This run uses the IHP SG13G2 PDK with a modified .lib file. The gates' delay, capacitance and power values were changed, so the results differ from those of the original IHP SG13G2. The other PDK files (.lef, .gds, wire RC) are unchanged.

File: config.mk
export PLATFORM = ihp-sg13g2
export DESIGN_NAME = eq_sequencer
export DESIGN_NICKNAME = d
export VERILOG_FILES = /design/src/rtl/eq_sequencer.sv
export SDC_FILE = /design/constraint.sdc
export NUM_CORES = 1
export LEC_CHECK = 0
export BUFFER_PORTS_ARGS = -buffer_cell sg13g2_buf_4
export CAP_MARGIN = 15
export CORE_AREA = 20 20 83 86
export DETAILED_ROUTE_END_ITERATION = 12
export DIE_AREA = 0 0 103 106
export LIB_FILES = /design/modified/sg13g2_stdcell_typ_1p20V_25C.lib
export SETUP_SLACK_MARGIN = 0.2
export SLEW_MARGIN = 25
export SYNTH_ARGS = -nofsm -noshare
export SYNTH_HDL_FRONTEND = slang
export SYNTH_SLANG_ARGS = --single-unit
File: constraint.sdc
create_clock -name clk -period 1.3 [get_ports clk]
set_input_delay 0.26 -clock clk [delete_from_list [all_inputs] [get_ports clk]]
set_output_delay 0.26 -clock clk [all_outputs]
set_load 0.005 [all_outputs]
File: src/rtl/eq_sequencer.sv
// Five-band EQ sequencer: steps a shared stereo MAC through NUM_TAPS taps per band after each sample pair.
// Optional `EQ_SEQ_SKIP_EN skips bands whose band_en bit is clear.
module eq_sequencer #(
    parameter int NUM_TAPS = 31,
    parameter int TAP_W    = 5,
    parameter int MAC_LAT  = 2
) (
    input  logic             clk,
    input  logic             rst_n,
    input  logic             vld,
    input  logic             q_full,
    input  logic [4:0]       band_en,
    input  logic             ovr_clr,
    output logic             wrt_smpl,
    output logic [2:0]       band,
    output logic [TAP_W-1:0] tap_addr,
    output logic             mac_clr,
    output logic             mac_en,
    output logic             band_done,
    output logic             seq_done,
    output logic             busy,
    output logic             ovr
);

    typedef enum logic [2:0] {IDLE, WRT, CLR, MAC, PIPE, BDONE} state_t;

    localparam logic [TAP_W-1:0] LAST_TAP  = TAP_W'(NUM_TAPS - 1);
    localparam logic [2:0]       PIPE_LAST = 3'((MAC_LAT == 0) ? 0 : MAC_LAT - 1);
    localparam logic [2:0]       NO_BAND   = 3'd5;

    state_t             state_q, state_d;
    logic [2:0]         band_q, band_d;
    logic [TAP_W-1:0]   tap_q, tap_d;
    logic [2:0]         pipe_q, pipe_d;
    logic               ovr_q, ovr_d;
    logic [4:0]         en;
    logic [2:0]         nb;

`ifdef EQ_SEQ_SKIP_EN
    assign en = band_en;
`else
    logic unused_band_en;
    assign unused_band_en = ^band_en;
    assign en = 5'h1F;
`endif

    // Lowest enabled band at or above 'from'; NO_BAND when none remain.
    function automatic logic [2:0] first_en(input logic [2:0] from, input logic [4:0] mask);
        first_en = NO_BAND;
        for (int i = 4; i >= 0; i--) begin
            if (i >= int'(from) && mask[i]) first_en = 3'(i);
        end
    endfunction

    always_comb begin
        state_d   = state_q;
        band_d    = band_q;
        tap_d     = tap_q;
        pipe_d    = pipe_q;
        nb        = NO_BAND;
        wrt_smpl  = 1'b0;
        mac_clr   = 1'b0;
        mac_en    = 1'b0;
        band_done = 1'b0;
        seq_done  = 1'b0;
        case (state_q)
            IDLE: begin
                if (vld) state_d = WRT;
            end
            WRT: begin
                wrt_smpl = 1'b1;
                if (q_full) begin
                    nb = first_en(3'd0, en);
                    if (nb == NO_BAND) begin
                        seq_done = 1'b1;
                        state_d  = IDLE;
                    end else begin
                        band_d  = nb;
                        tap_d   = '0;
                        state_d = CLR;
                    end
                end else begin
                    state_d = IDLE;
                end
            end
            CLR: begin
                mac_clr = 1'b1;
                state_d = MAC;
            end
            MAC: begin
                mac_en = 1'b1;
                if (tap_q == LAST_TAP) begin
                    if (MAC_LAT == 0) begin
                        state_d = BDONE;
                    end else begin
                        pipe_d  = '0;
                        state_d = PIPE;
                    end
                end else begin
                    tap_d = tap_q + 1'b1;
                end
            end
            PIPE: begin
                if (pipe_q == PIPE_LAST) state_d = BDONE;
                else                     pipe_d  = pipe_q + 3'd1;
            end
            BDONE: begin
                band_done = 1'b1;
                nb = first_en(band_q + 3'd1, en);
                if (nb == NO_BAND) begin
                    seq_done = 1'b1;
                    band_d   = '0;
                    state_d  = IDLE;
                end else begin
                    band_d  = nb;
                    tap_d   = '0;
                    state_d = CLR;
                end
            end
            default: state_d = IDLE;
        endcase
    end

    assign busy     = (state_q != IDLE);
    assign band     = band_q;
    assign tap_addr = tap_q;
    assign ovr      = ovr_q;

    // A new sample while busy is dropped but flagged; setting beats clearing.
    assign ovr_d = (vld && busy) || (ovr_q && !ovr_clr);

    always_ff @(posedge clk or negedge rst_n) begin
        if (!rst_n) begin
            state_q <= IDLE;
            band_q  <= '0;
            tap_q   <= '0;
            pipe_q  <= '0;
            ovr_q   <= 1'b0;
        end else begin
            state_q <= state_d;
            band_q  <= band_d;
            tap_q   <= tap_d;
            pipe_q  <= pipe_d;
            ovr_q   <= ovr_d;
        end
    end

endmodule

File: ihp-sg13g2_excerpts/config.mk
# From ihp-sg13g2/config.mk (excerpt)
# The design's config.mk overrides what is set with ?=.
export DONT_USE_CELLS += \
sg13g2_lgcp_1 \
sg13g2_sighold \
sg13g2_slgcp_1 \
sg13g2_dfrbp_2
export IO_PLACER_V ?= Metal2
export IO_PLACER_H ?= Metal3
export MIN_ROUTING_LAYER    ?= Metal2
export MAX_ROUTING_LAYER    ?= Metal5
File: ihp-sg13g2_excerpts/tech.lef
# From ihp-sg13g2/lef/sg13g2_tech.lef (excerpt)
LAYER Metal1
  TYPE ROUTING ;
  DIRECTION HORIZONTAL ;
  PITCH 0.42 ;
  WIDTH 0.16 ;
END Metal1
LAYER Metal2
  TYPE ROUTING ;
  DIRECTION VERTICAL ;
  PITCH 0.48 ;
  WIDTH 0.20 ;
END Metal2
LAYER Metal3
  TYPE ROUTING ;
  DIRECTION HORIZONTAL ;
  PITCH 0.42 ;
  WIDTH 0.20 ;
END Metal3
LAYER Metal4
  TYPE ROUTING ;
  DIRECTION VERTICAL ;
  PITCH 0.48 ;
  WIDTH 0.20 ;
END Metal4
LAYER Metal5
  TYPE ROUTING ;
  DIRECTION HORIZONTAL ;
  PITCH 0.42 ;
  WIDTH 0.20 ;
END Metal5
# From ihp-sg13g2/lef/sg13g2_stdcell.lef (excerpt)
SITE CoreSite
  CLASS CORE ;
  SIZE 0.48 BY 3.78 ;
END CoreSite
File: ihp-sg13g2_excerpts/setRC.tcl
# From ihp-sg13g2/setRC.tcl (excerpt)
# Resistance in kohm and capacitance in pF, per um of wire. Final timing uses extracted values instead.
set_layer_rc -layer Metal2 -resistance 2.53519E-03 -capacitance 1.69121E-04
set_layer_rc -layer Metal3 -resistance 1.54329E-03 -capacitance 1.82832E-04
set_layer_rc -layer Metal4 -resistance 6.31424E-04 -capacitance 1.66454E-04
set_layer_rc -layer Metal5 -resistance 6.84051E-04 -capacitance 8.57431E-05
set_wire_rc -signal -resistance 2.07259E-03 -capacitance 1.73072E-04
set_wire_rc -clock -resistance 2.48603E-03 -capacitance 1.44812E-04
File: ihp-sg13g2_excerpts/modified/cells.lib
/* modified .lib: these are not the original PDK's values */
/* An excerpt, not the whole library; the values are the modified ones that the flow read. It holds,
   for a selection of cell families, the type with the most instances after synthesis of the first
   run. It also covers part of the worst setup path after synthesis of the first run. Delay tables
   are given for some arcs of that path, cut to the rows and columns near its slews and loads. The
   other tables are samples, cut to their first index points. Everything else is left out. */
/* /design/modified/sg13g2_stdcell_typ_1p20V_25C.lib (modified) */
library (sg13g2_stdcell_typ_1p20V_25C) {
  delay_model : table_lookup;
  capacitive_load_unit (1,pf);
  leakage_power_unit : "1pW";
  time_unit : "1ns";
  voltage_unit : "1V";
  input_threshold_pct_fall : 50;
  input_threshold_pct_rise : 50;
  nom_voltage : 1.2;
  output_threshold_pct_fall : 50;
  output_threshold_pct_rise : 50;
  slew_lower_threshold_pct_fall : 20;
  slew_lower_threshold_pct_rise : 20;
  slew_upper_threshold_pct_fall : 80;
  slew_upper_threshold_pct_rise : 80;
  power_lut_template (POWER_7x7ds1) {
    variable_1 : input_transition_time;
    variable_2 : total_output_net_capacitance;
  }
  lu_table_template (TIMING_DELAY_7x7ds1) {
    variable_1 : input_net_transition;
    variable_2 : total_output_net_capacitance;
  }
  power_lut_template (passive_POWER_7x1ds1) {
    variable_1 : input_transition_time;
  }
  cell (sg13g2_a21oi_1) {
    area : 9.072;
    cell_leakage_power : 92.7264;
    pin (Y) {
      direction : "output";
      function : "!((A1*A2)+B1)";
      timing () {
        related_pin : "A1";
        timing_sense : negative_unate;
        timing_type : combinational;
        cell_rise (TIMING_DELAY_7x7ds1) {
          index_1 ("0.0186, 0.0966");
          index_2 ("0.001, 0.0234");
          values ( \
            "0.0455029, 0.173342", \
            "0.0704684, 0.204827" \
          );
        }
      }
    }
    pin (A1) {
      direction : "input";
      capacitance : 0.00325503;
    }
    pin (A2) {
      direction : "input";
      capacitance : 0.00329345;
    }
    pin (B1) {
      direction : "input";
      capacitance : 0.00310855;
    }
  }
  cell (sg13g2_and2_1) {
    area : 9.072;
    cell_leakage_power : 101.831;
    pin (X) {
      direction : "output";
      function : "(A*B)";
      timing () {
        related_pin : "A";
        timing_sense : positive_unate;
        timing_type : combinational;
        cell_rise (TIMING_DELAY_7x7ds1) {
          index_1 ("0.0186, 0.0966, 0.174");
          index_2 ("0.001, 0.0234, 0.039");
          values ( \
            "0.0848608, 0.172905, 0.228845", \
            "0.126064, 0.215354, 0.271196", \
            "0.153102, 0.24345, 0.299581" \
          );
        }
      }
    }
    pin (A) {
      direction : "input";
      capacitance : 0.00246628;
    }
    pin (B) {
      direction : "input";
      capacitance : 0.00246004;
    }
  }
  cell (sg13g2_buf_4) {
    area : 14.5152;
    cell_leakage_power : 495.91;
    pin (X) {
      direction : "output";
      function : "A";
      timing () {
        related_pin : "A";
        timing_sense : positive_unate;
        timing_type : combinational;
        cell_rise (TIMING_DELAY_7x7ds1) {
          index_1 ("0.0186, 0.0966, 0.174");
          index_2 ("0.001, 0.0936, 0.156");
          values ( \
            "0.104877, 0.216779, 0.281931", \
            "0.166592, 0.280244, 0.345058", \
            "0.210262, 0.327574, 0.392138" \
          );
        }
      }
    }
    pin (A) {
      direction : "input";
      capacitance : 0.00329491;
    }
  }
  cell (sg13g2_dfrbpq_1) {
    area : 48.9888;
    cell_leakage_power : 581.988;
    pin (Q) {
      direction : "output";
      function : "IQ";
      timing () {
        related_pin : "CLK";
        timing_sense : non_unate;
        timing_type : rising_edge;
        cell_rise (TIMING_DELAY_7x7ds1) {
          index_1 ("0.0186, 0.0966, 0.174");
          index_2 ("0.001, 0.0234");
          values ( \
            "0.179759, 0.254789", \
            "0.222965, 0.298657", \
            "0.252485, 0.328037" \
          );
        }
      }
    }
    pin (CLK) {
      direction : "input";
      capacitance : 0.00290816;
      internal_power () {
        rise_power (passive_POWER_7x1ds1) {
          index_1 ("0.0186, 0.0966, 0.174");
          values ( \
            "0.00574434, 0.00554346, 0.00555719" \
          );
        }
      }
    }
    pin (D) {
      direction : "input";
      capacitance : 0.0014906;
    }
    pin (RESET_B) {
      direction : "input";
      capacitance : 0.00534099;
    }
    ff (IQ,IQN) {
      clear : "RESET_B'";
      clocked_on : "CLK";
      next_state : "D";
    }
  }
  cell (sg13g2_inv_1) {
    area : 5.4432;
    cell_leakage_power : 57.3329;
    pin (Y) {
      direction : "output";
      function : "!(A)";
      timing () {
        related_pin : "A";
        timing_sense : negative_unate;
        timing_type : combinational;
        cell_rise (TIMING_DELAY_7x7ds1) {
          index_1 ("0.0186, 0.0966, 0.174");
          index_2 ("0.001, 0.0234, 0.039");
          values ( \
            "0.0298188, 0.123101, 0.185799", \
            "0.0577584, 0.1847, 0.249896", \
            "0.071716, 0.233493, 0.306294" \
          );
        }
      }
    }
    pin (A) {
      direction : "input";
      capacitance : 0.00361299;
    }
  }
  cell (sg13g2_nand2_1) {
    area : 7.2576;
    cell_leakage_power : 81.2456;
    pin (Y) {
      direction : "output";
      function : "!(A*B)";
      internal_power () {
        related_pin : "B";
        rise_power (POWER_7x7ds1) {
          index_1 ("0.0186, 0.0966");
          index_2 ("0.001, 0.0234, 0.039");
          values ( \
            "0.0012468, 0.0013411, 0.00132532", \
            "0.00114929, 0.00125409, 0.00125741" \
          );
        }
      }
    }
    pin (A) {
      direction : "input";
      capacitance : 0.00259734;
    }
    pin (B) {
      direction : "input";
      capacitance : 0.00268031;
    }
  }
  cell (sg13g2_nand3_1) {
    area : 9.072;
    pin (Y) {
      direction : "output";
      function : "!(A*B*C)";
      timing () {
        related_pin : "C";
        timing_sense : negative_unate;
        timing_type : combinational;
        cell_rise (TIMING_DELAY_7x7ds1) {
          index_1 ("0.0966, 0.174, 0.3294");
          index_2 ("0.001, 0.0234, 0.039");
          values ( \
            "0.101893, 0.230327, 0.303674", \
            "0.130812, 0.289077, 0.36961", \
            "0.169382, 0.382132, 0.48143" \
          );
        }
        cell_fall (TIMING_DELAY_7x7ds1) {
          index_1 ("0.0966, 0.174");
          index_2 ("0.001, 0.0234, 0.039");
          values ( \
            "0.136773, 0.369209, 0.523365", \
            "0.164817, 0.412802, 0.568989" \
          );
        }
      }
    }
    pin (A) {
      direction : "input";
      capacitance : 0.00259179;
    }
    pin (B) {
      direction : "input";
      capacitance : 0.00270854;
    }
    pin (C) {
      direction : "input";
      capacitance : 0.00268125;
    }
  }
  cell (sg13g2_nand3b_1) {
    area : 12.7008;
    pin (Y) {
      direction : "output";
      function : "!(!A_N*B*C)";
      timing () {
        related_pin : "A_N";
        timing_sense : positive_unate;
        timing_type : combinational;
        cell_fall (TIMING_DELAY_7x7ds1) {
          index_1 ("0.174, 0.3294");
          index_2 ("0.001, 0.0234, 0.039");
          values ( \
            "0.209768, 0.437471, 0.592201", \
            "0.255818, 0.483247, 0.637905" \
          );
        }
      }
      timing () {
        related_pin : "B";
        timing_sense : negative_unate;
        timing_type : combinational;
        cell_fall (TIMING_DELAY_7x7ds1) {
          index_1 ("0.0966, 0.174");
          index_2 ("0.001, 0.0234");
          values ( \
            "0.133696, 0.372799", \
            "0.161726, 0.424116" \
          );
        }
      }
    }
    pin (A_N) {
      direction : "input";
      capacitance : 0.0020003;
    }
    pin (B) {
      direction : "input";
      capacitance : 0.00267578;
    }
    pin (C) {
      direction : "input";
      capacitance : 0.00269086;
    }
  }
  cell (sg13g2_nor2_1) {
    area : 7.2576;
    cell_leakage_power : 59.7049;
    pin (Y) {
      direction : "output";
      function : "!(A+B)";
      timing () {
        related_pin : "A";
        timing_sense : negative_unate;
        timing_type : combinational;
        cell_rise (TIMING_DELAY_7x7ds1) {
          index_1 ("0.0186, 0.0966");
          index_2 ("0.001, 0.0234");
          values ( \
            "0.0465622, 0.191938", \
            "0.0728278, 0.226484" \
          );
        }
      }
    }
    pin (A) {
      direction : "input";
      capacitance : 0.00261498;
    }
    pin (B) {
      direction : "input";
      capacitance : 0.00251039;
    }
  }
  cell (sg13g2_o21ai_1) {
    area : 9.072;
    cell_leakage_power : 87.3816;
    pin (Y) {
      direction : "output";
      function : "!((A1+A2)*B1)";
      timing () {
        related_pin : "A1";
        timing_sense : negative_unate;
        timing_type : combinational;
        cell_rise (TIMING_DELAY_7x7ds1) {
          index_1 ("0.0186, 0.0966, 0.174");
          index_2 ("0.001, 0.0234, 0.039");
          values ( \
            "0.0641678, 0.214682, 0.317745", \
            "0.0915344, 0.245791, 0.349125", \
            "0.109329, 0.272414, 0.376127" \
          );
        }
      }
      internal_power () {
        related_pin : "B1";
        rise_power (POWER_7x7ds1) {
          index_1 ("0.0186, 0.0966, 0.174");
          index_2 ("0.001, 0.0234, 0.039");
          values ( \
            "0.00112199, 0.00146223, 0.00145718", \
            "0.00102038, 0.00130586, 0.00133168", \
            "0.00111862, 0.00121003, 0.00130036" \
          );
        }
      }
    }
    pin (A1) {
      direction : "input";
      capacitance : 0.00438302;
    }
    pin (A2) {
      direction : "input";
      capacitance : 0.00434278;
    }
    pin (B1) {
      direction : "input";
      capacitance : 0.00417252;
    }
  }
  cell (sg13g2_or3_1) {
    area : 12.7008;
    cell_leakage_power : 160.938;
    pin (X) {
      direction : "output";
      function : "(A+B+C)";
      timing () {
        related_pin : "A";
        timing_sense : positive_unate;
        timing_type : combinational;
        cell_rise (TIMING_DELAY_7x7ds1) {
          index_1 ("0.0186, 0.0966, 0.174");
          index_2 ("0.001, 0.0234, 0.039");
          values ( \
            "0.10329, 0.211515, 0.281451", \
            "0.168707, 0.277563, 0.347435", \
            "0.213182, 0.323786, 0.393597" \
          );
        }
      }
    }
    pin (A) {
      direction : "input";
      capacitance : 0.00277583;
    }
    pin (B) {
      direction : "input";
      capacitance : 0.00270456;
    }
    pin (C) {
      direction : "input";
      capacitance : 0.0025713;
    }
  }
  cell (sg13g2_xnor2_1) {
    area : 14.5152;
    cell_leakage_power : 288.255;
    pin (Y) {
      direction : "output";
      function : "!(A^B)";
      timing () {
        related_pin : "A";
        timing_sense : non_unate;
        timing_type : combinational;
        cell_rise (TIMING_DELAY_7x7ds1) {
          index_1 ("0.0186, 0.0966");
          index_2 ("0.001, 0.0234");
          values ( \
            "0.0500444, 0.171502", \
            "0.0753828, 0.201096" \
          );
        }
      }
    }
    pin (A) {
      direction : "input";
      capacitance : 0.0059591;
    }
    pin (B) {
      direction : "input";
      capacitance : 0.00539361;
    }
  }
}
(results with the modified .lib)
-- After elaboration in Yosys (flattened, before gate mapping)
Index checks and enable logic that the tools add are counted.
- bits in latches: 0
- memory bits (writable): 0
- memories kept: 0
- input bits: 10
- bits in read-only memories: 0
- register bits after elaboration: 15
- logic and storage cells: 78
- output and inout bits: 15
- divide/modulo/power cells: 0
- add/sub/neg operators: 3
- equal/unequal tests: 17
- shifts and indexed selects: 0
- bitwise logic cells: 0
- multiply operators: 0
- reduce and logical (&&, ||, !) cells: 13
- $lt $le $gt $ge: 5
- multiplexer cells: 35
- operators by type and width (kind ; number):
    2-to-1 mux 3 bit ; 16
    2-to-1 mux 5 bit ; 4
    case mux 3 bit (6 select lines) ; 1
    != test 2 bit, second input constant ; 8
    case mux 5 bit (3 select lines) ; 1
    equality test 3 bit, second input constant ; 4
    case mux 3 bit (2 select lines) ; 2
    AND reduction 3 bit ; 3
    2-to-1 mux 1 bit ; 8
    adder 3 x 1 -> 3 bit, second input constant ; 2
    equality test 3 x 1 -> 1 bit, second input constant ; 2
    equality test 3 x 2 -> 1 bit, second input constant ; 2
    greater-or-equal comparator 1 x 3 -> 1 bit, first input constant ; 2
    greater-or-equal comparator 2 x 3 -> 1 bit, first input constant ; 2
    nonzero test 3 bit ; 2
    adder 5 x 1 -> 5 bit, second input constant ; 1
    equality test 5 bit, second input constant ; 1
    AND reduction 5 bit ; 1
    2-to-1 mux 2 bit ; 2
    nonzero test 2 bit ; 2
    greater-or-equal comparator 3 bit, first input constant ; 1
    zero test 3 bit ; 1
    logical AND 1 bit ; 2
    case mux 1 bit (2 select lines) ; 1
    other kinds (2) ; 2

-- Logic depth before layout (Yosys ltp)
Gate-level depths: netlist of the first run.
- depth after elaboration: 11
- gate-level depth with buffers: 5
- gate-level depth less buffers: 4

-- Worst setup path before layout of the first run
No wires, ideal clock.
- path type: reg2reg
- start: register state_q[1]
- end: register pipe_q[1]
- setup time: 158 ps
- data arrival time: 1203 ps
- path slack: -61 ps
- stages on the path, launching flop included: 5
- required time: 1142 ps
- cell sequence: dfrbpq_1 -> nand3b_1 -> nand3b_1 -> nand3_1 -> nand3_1
- cells in the longest elaborated chain, start to end: 3
- elaborated cells on any way between the ends: 7
- RTL lines (item ; line ; text):
    start: declaration ; 31 ; state_t state_q, state_d;
    start signal: assignment ; 140 ; state_q <= state_d;
    equality test 3 bit / equality test 3 x 2 -> 1 bit (equally long branches) ; 66 ; case (state_q)
    != test 2 bit (no line) / nonzero test 2 bit (equally long branches) ; - ;
    AND reduction 3 bit (no line) ; - ;
    end signal: assignment ; 143 ; pipe_q <= pipe_d;
    end: declaration ; 34 ; logic [2:0] pipe_q, pipe_d;
Parallel ways exist; a longest one is shown, timed or not.
A chain may end at the register's enable or synchronous reset.

-- Worst setup path in the final report of the first run
- start: register state_q[0]
- end: output seq_done
- cells in the longest elaborated chain, start to end: 2
- elaborated cells on any way between the ends: 3
- RTL lines (item ; line ; text):
    equality test 3 bit / equality test 3 x 1 -> 1 bit (equally long branches) ; 66 ;
    case mux 1 bit (2 select lines) * ; 66 ;
    end: declaration ; 20 ; output logic seq_done,
Every way passes the cells marked *; elsewhere a longest branch is shown, timed or not.

-- The excerpt's cells in the synthesized netlist of the first run
- instances and area (cell type ; number ; total area (µm²)):
    dfrbpq_1 ; 15 ; 734.8
    o21ai_1 ; 13 ; 117.9
    inv_1 ; 13 ; 70.8
    nand2_1 ; 11 ; 79.8
    nor2_1 ; 8 ; 58.1
    nand3_1 ; 5 ; 45.4
    a21oi_1 ; 4 ; 36.3
    and2_1 ; 4 ; 36.3
    nand3b_1 ; 3 ; 38.1
    buf_4 ; 1 ; 14.5
    xnor2_1 ; 1 ; 14.5
    or3_1 ; 1 ; 12.7
    types not in the excerpt (11) ; 21 ; 228.5
    all cells ; 100 ; 1487.7

-- Slew, load and delay along the worst setup path after synthesis of the first run
No wires, ideal clock.
- path type: reg2reg
- launch clock arrival: 0.0000 ns
- arc by arc (cell type ; arc ; edge in and out ; input transition (ns) ; fanout ; load (pF) ; cell delay (ns) ; output arrival (ns)):
    dfrbpq_1 ; CLK to Q ; rise to rise ; 0.0000 ; 7 ; 0.0199 ; 0.2326 ; 0.2326
    nand3b_1 ; B to Y ; rise to fall ; 0.1030 ; 6 ; 0.0162 ; 0.3001 ; 0.5327
    nand3b_1 ; A_N to Y ; fall to fall ; 0.2675 ; 5 ; 0.0133 ; 0.3626 ; 0.8953
    nand3_1 ; C to Y ; fall to rise ; 0.2308 ; 1 ; 0.0028 ; 0.1592 ; 1.0544
    nand3_1 ; C to Y ; rise to fall ; 0.1158 ; 1 ; 0.0015 ; 0.1490 ; 1.2034
- data arrival time: 1.2034 ns
- required time: 1.1420 ns
- path slack: -0.0614 ns

(results with the modified .lib)
==> impl_results.md, run 1 <==
- Via count: 834
- Cells after Synth: 100
- Critical Path Start Type: flip-flop
- GRT Util Overall: 4.05%
- N_taps: 0
- Row count: 16
- Worst-Skew Late Latency: 290 ps
- Tcrit/Tclk final: 104%
- #FFs+latches synth: 15
- Slowest stage cell, crit path: dfrbpq_2
- Detail Route Antenna Nets: 0
- Final hold vios: 0
- First-pass GRT wire length: 4800 µm
- Final Instance Area: 2300 µm²
- Cell chain of the critical path: nor2b_2 -> and2_1 -> and3_1 -> buf_8
- Max-fanout violation count: 0
- Most frequent cells after synthesis: 15 x dfrbpq_1, 13 x inv_1, 13 x o21ai_1, 11 x nand2_1, 8 x nor2_1
- WP depth: 4
- Ports: 25
- Dominant synthesized flop cell: dfrbpq_1
- CTS Root Cell: buf_2
- Fillers: 187
- Fraction of layout cells with a size suffix above 1: 38.9%
- Initial core utilization: 39.4%
- Top cell type's share of synthesized area: 49.4%
- # setup viols final: 6
- Area grow syn2layout: 54.9%
- CP required: 1040 ps
- Total routed wirelength: 3170 µm
- Via density per instance: 5.31
- Tmin final: 1360 ps
- Crit end category: output pin
- Placement Setup Slack: 11.3 ps
- CTS sink count: 15
- Type of the most critical hold path: input pin to flip-flop
- Yosys Warn Count: 1
- Crit-path max FO: 5
- Detailed Place HPWL: 2180 µm
- Pwr Density: 587 nW/µm²
- Slowest stage delay, CP: 260 ps
- Failing checks: setup timing
- RePlAce Congestion: 0.453
- Synthesized Nets: 110
- Max clock buf depth: 2
- H-tree depth: 2
- Hold Path Depth: 3
- Total of max-cap violations: 0
- WP data arrival: 1100 ps
- CP bufs+invs: 1
- Area leader, netlist: dfrbpq_1
- Clock skew: 11.1 ps
- # diodes: 0
- Least-Margin Pin Slew: 228 ps
- Syn avg cell area: 14.9 µm²
- Multi-input gate area: 708 µm²
- Number of cells on the worst reg-to-reg path: 7
- Post-synth cell types: 23
- Top cells by area, synth: dfrbpq_1 49%, o21ai_1 7.9%, nand2_1 5.4%
- Max Transition Viols Final: 0
- Floorplan Core Area: 3770 µm²
- Static Leak: 107 nW
- Largest net degree at the start of global routing: 9
- Final worst-path setup slack: -57.3 ps
- Rel. slew slack: 90.9%
- Vias in the first global route: 779
- Starting DRT DRC Count: 35
- Placed Area: 1870 µm²
- Die Footprint: 10900 µm²
- Status: complete, but fails checks
- Area of the mapped netlist: 1490 µm²
- Critical path type: flip-flop to output pin
- DRT Pass-1 Iters: 4
- Initial antenna violation count: 0
- Clock transition at path regs: 80 ps
- Delay-heaviest family, CP: simple AND/OR/NAND/NOR gates
- Wire per inst: 20.2 µm
- Total grt overflow: 0
- Sequential area share after synthesis: 49.4%
- Top-count cell post-synth: dfrbpq_1
- Reg area: 748 µm²
- Fmax: 0.737 GHz
- Die H: 106 µm
- TritonCTS Buffers: 5
- Unrepaired setup endpoints after global routing: yes
- Die width: 103 µm
- Nets: 167
- IO Port Bufs: 19
- CTS tree: built
- Worst-case vdd ir drop: 3670 µV
- DRC viols: 0
==> state kept, by name, indices dropped and copies added, names as in the netlist <==
register / flops
pipe_q: 3
band: 3
tap_addr: 5
state_q: 3
ovr: 1
==> cells in the final DEF, fill, tap and decap left out, drive strengths merged <==
master,n
buf,58
dfrbpq,15
o21ai,13
inv,13
nand2,11
nor2,8
nand3,5
and2,4
a21oi,4
nand3b,3
a22oi,3
nand4,3
a21o,3
nor2b,3
nand2b,2
nor3,2
or2,2
and3,1
a221oi,1
and4,1
xnor2,1
or3,1
==> routing by layer <==
metal,vias up,share of wire [%],global-route usage (%),wire [µm]
Metal2,360,63,11.5,1990
Metal3,8,37,5.56,1160
Metal4,0,0.60,0,19
Metal5,-,0,0,0
Metal1,466,-,-,-
==> worst register-to-register path, stage by stage, from the launching register on <==
cell and delay (ps):
dfrbpq_2 260, nor2_1 120, buf_2 170, buf_1 110, buf_1 140, nand4_1 180, a21o_1 140, nand3_1 60
==> kinds of logic (layout without fill, tap and decap cells) <==
group / after synthesis / after routing / share of synthesized area (%)
compound gates: 24 / 24 / 16.1
flops: 15 / 15 / 49.4
simple gates: 46 / 46 / 27.8
buf+inv: 14 / 71 / 5.73
xor+xnor: 1 / 1 / 0.976
==> final cells by class <==
cell class / instances / area share (%)
flip-flops and latches: 15 / 32.4
multi-input cells: 71 / 30.7
repair buffers: 51 / 30.1
inverters: 13 / 3.86
clock buffers: 7 / 2.91
==> where the power goes <==
| part | switching (mW) | internal [mW] |
|---|---|---|
| registers | 0.0624 | 0.399 |
| logic | 0.312 | 0.369 |
| clock network | 0.113 | 0.0969 |
| total | 0.488 | 0.865 |
==> through the flow <==
stage	TNS [ps]	instances	utilization [%]	total power, mW	hold slack (ps)
6_report	-177	157	61.1	1.35	210
4_1_cts	-284	148	55.7	1.24	208
5_1_grt	-1270	157	61.1	1.45	216
3_3_place_gp	0	131	49.4	0.902	366
3_5_place_dp	0	131	49.4	0.910	372
2_1_floorplan	0	100	-	0.667	348
==> path summary, 6_finish.rpt <==
| kind | end | from | slack [ps] |
|---|---|---|---|
| setup / recovery | seq_done | state_q[0] | -60 |
| hold / removal | ovr | vld | 210 |
| setup reg to reg | pipe_q[1] | state_q[0] | 0 |
| hold reg to reg | band[0] | band[0] | 370 |
| max in group asynchronous | tap_addr[0] | rst_n | 830 |
| min in group asynchronous | band[0] | rst_n | 270 |
==> timing repair <==
item	in CTS	in global routing
setup buffers	10	9
endpoints found under the setup margin	17	25
gates resized for setup	19	26
cloned	0	0
pin swaps	4	8
hold buffers	0	0
No activity file was read; power rests on OpenSTA's default activity.
==> inputs of run 2 (changes only) <==
Settings changed: REMOVE_ABC_BUFFERS set to 1.
(results with the modified .lib)
==> run 2 against run 1 <==
The run still ends with setup timing unresolved. Design area is 0.24% lower. Highest routed layer unchanged. Critical path depth is 1 higher. Combinational power increased by 1%. Clock skew decreased by 1.9 ps.
==> impl_results.md, run 2 (synthesis results as in run 1) <==
- GRT Util Overall: 4.59% (+0.55 points)
- Setup slack, reg-to-reg: -70 ps (-70 ps)
- Worst-Skew Late Latency: 290 ps (about the same)
- Largest net degree at the start of global routing: 8 (-1)
- Final Instance Area: 2300 µm² (-0.24%)
- Unrepaired setup endpoints after global routing: yes
- Placed Area: 1860 µm² (-0.19%)
- Vias in the first global route: 826 (+6.0%)
- Clock transition at path regs: 70 ps (about the same)
- Hold buffer count at CTS: 0 (unchanged)
- N_taps: 0 (unchanged)
- # setup viols final: 7 (+1)
- Final hold vios: 0 (unchanged)
- Wl on Metal2: 1950 µm (-1.6%)
- Area grow syn2layout: 54.5%
- Die H: 106 µm (unchanged)
- IO Port Bufs: 19 (unchanged)
- Multi-input gate area: 697 µm² (-1.5%)
- Floorplan Core Area: 3770 µm² (unchanged)
- Total of max-cap violations: 0 (unchanged)
- Crit path to: seq_done
- Critical Path Start Type: flip-flop
- Placement Setup Slack: 31.4 ps (+20.0 ps)
- CP required: 1040 ps (about the same)
- Least-Margin Pin Slew: 225 ps (-2.82 ps)
- Max-fanout violation count: 0 (unchanged)
- Detailed Place HPWL: 2320 µm (+6.7%)
- Initial core utilization: 39.4% (unchanged)
- Detail Route Antenna Nets: 0 (unchanged)
- CTS Root Cell: buf_2
- Nets: 175 (+4.8%)
- TritonCTS Buffers: 5 (unchanged)
- Commonest non-fill, non-tap cell in the layout: buf_1
- WP data arrival: 1150 ps (+50 ps)
- Via count: 899 (+7.8%)
- First-pass GRT wire length: 5260 µm (+9.6%)
- Total grt overflow: 0 (unchanged)
- Fmax: 0.710 GHz (-3.6%)
- Tmin final: 1410 ps (+51.1 ps)
- Row count: 16 (unchanged)
- H-tree depth: 2 (unchanged)
- Rel. slew slack: 91.0% (+0.11 points)
- Type of the most critical hold path: input pin to asynchronous set/reset pin
- Max Transition Viols Final: 0 (unchanged)
- Max clock buf depth: 2 (unchanged)
- Via density per instance: 5.48 (+3.2%)
- WL Metal4: 203 µm (+970%)
- Clock skew: 9.18 ps (-1.88 ps)
- DRT Pass-1 Iters: 4 (unchanged)
- DP Cell Count: 133 (+1.5%)
- Reg area: 753 µm² (+0.73%)
- Starting DRT DRC Count: 66 (+89%)
- Fraction of layout cells with a size suffix above 1: 35.4% (-3.5 points)
- DRC viols: 0 (unchanged)
- Crit-path max FO: 3 (-2)
- CP Launch Point: state_q[1]
- Metal3 WL: 1360 µm (+17%)
- Worst-case vdd ir drop: 4630 µV (+26%)
- Static Leak: 103 nW (-3.3%)
- CTS tree: built
- Initial antenna violation count: 0 (unchanged)
- CTS sink count: 15 (unchanged)
- Number of cells on the worst reg-to-reg path: 8 (+1)
- Wire per inst: 21.4 µm (+6.2%)
- Critical path type: flip-flop to output pin
- Status: complete, but fails checks
- Crit end category: output pin
- Failing checks: setup timing
- RePlAce Congestion: 0.499 (+10%)
- Die width: 103 µm (unchanged)
- Die Footprint: 10900 µm² (unchanged)
- Final worst-path setup slack: -108 ps (-51.1 ps)
- Total power: 1.35 mW (about the same)
- Critical R2R Launch: state_q[2]
- Fillers: 204 (+9.1%)
- Non-Filler Instances: 164 (+4.5%)
- Tcrit/Tclk final: 108% (+3.9 points)
- Ports: 25 (unchanged)
- Max reg flops: 5 (unchanged)
- Most frequent cells in the layout: 28 x buf_1, 16 x buf_4, 13 x o21ai_1
- # diodes: 0 (unchanged)
- Pwr Density: 589 nW/µm² (+0.24%)
- FF-to-FF End: state_q[1]
- Total routed wirelength: 3510 µm (+11%)
-- run 2: worst min path at each step --
stage / start / end / slack, ps
after global routing: rst_n / state_q[1] / 170
final: rst_n / state_q[1] / 210
after CTS: vld / ovr / 190
after global placement: band[0] / band[0] / 370
after detailed placement: band[1] / band[1] / 380
after floorplan: pipe_q[0] / pipe_q[0] / 350
-- run 2: timing repair --
| action | CTS | global route |
|---|---|---|
| setup buffers | 13 | 12 |
| endpoints found under the setup margin | 17 | 23 |
| gates resized for setup | 29 | 12 |
| pin swaps | 10 | 17 |
-- run 2: critical path, stage by stage (launching register included) --
cell	delay (ps)
dfrbpq_2	250
buf_8	120
nor2b_2	50
and2_1	140
and3_1	170
buf_8	120
-- run 2: layer usage --
| metal | global-route usage (%) | part of all wire, % | up-vias |
|---|---|---|---|
| Metal5 | 0 | 0 | - |
| Metal4 | 0.414 | 5.8 | 0 |
| Metal3 | 6.48 | 39 | 37 |
| Metal2 | 12.5 | 56 | 379 |
| Metal1 | - | - | 483 |
-- run 2: cell type report --
class / count / share of cell area [%]
timing repair buffer: 59 / 30.9
inverter: 13 / 3.39
multi-input combinational: 71 / 30.3
sequential: 15 / 32.8
clock buffer: 6 / 2.60
-- run 2: report_power, final --
group	internal, mW	total, mW	switching (mW)
Clock	0.0893	0.193	0.103
Combinational	0.365	0.688	0.323
Sequential	0.404	0.472	0.0677
Total	0.858	1.35	0.494
-- run 2: through the flow --
step | TNS (ps) | utilization (%) | hold slack (ps)
4_1_cts | -418 | 57.2 | 192
5_1_grt | -1400 | 60.9 | 172
6_report | -567 | 60.9 | 208
2_1_floorplan | -154 | - | 347
3_3_place_gp | 0 | 49.3 | 370
3_5_place_dp | 0 | 49.3 | 376
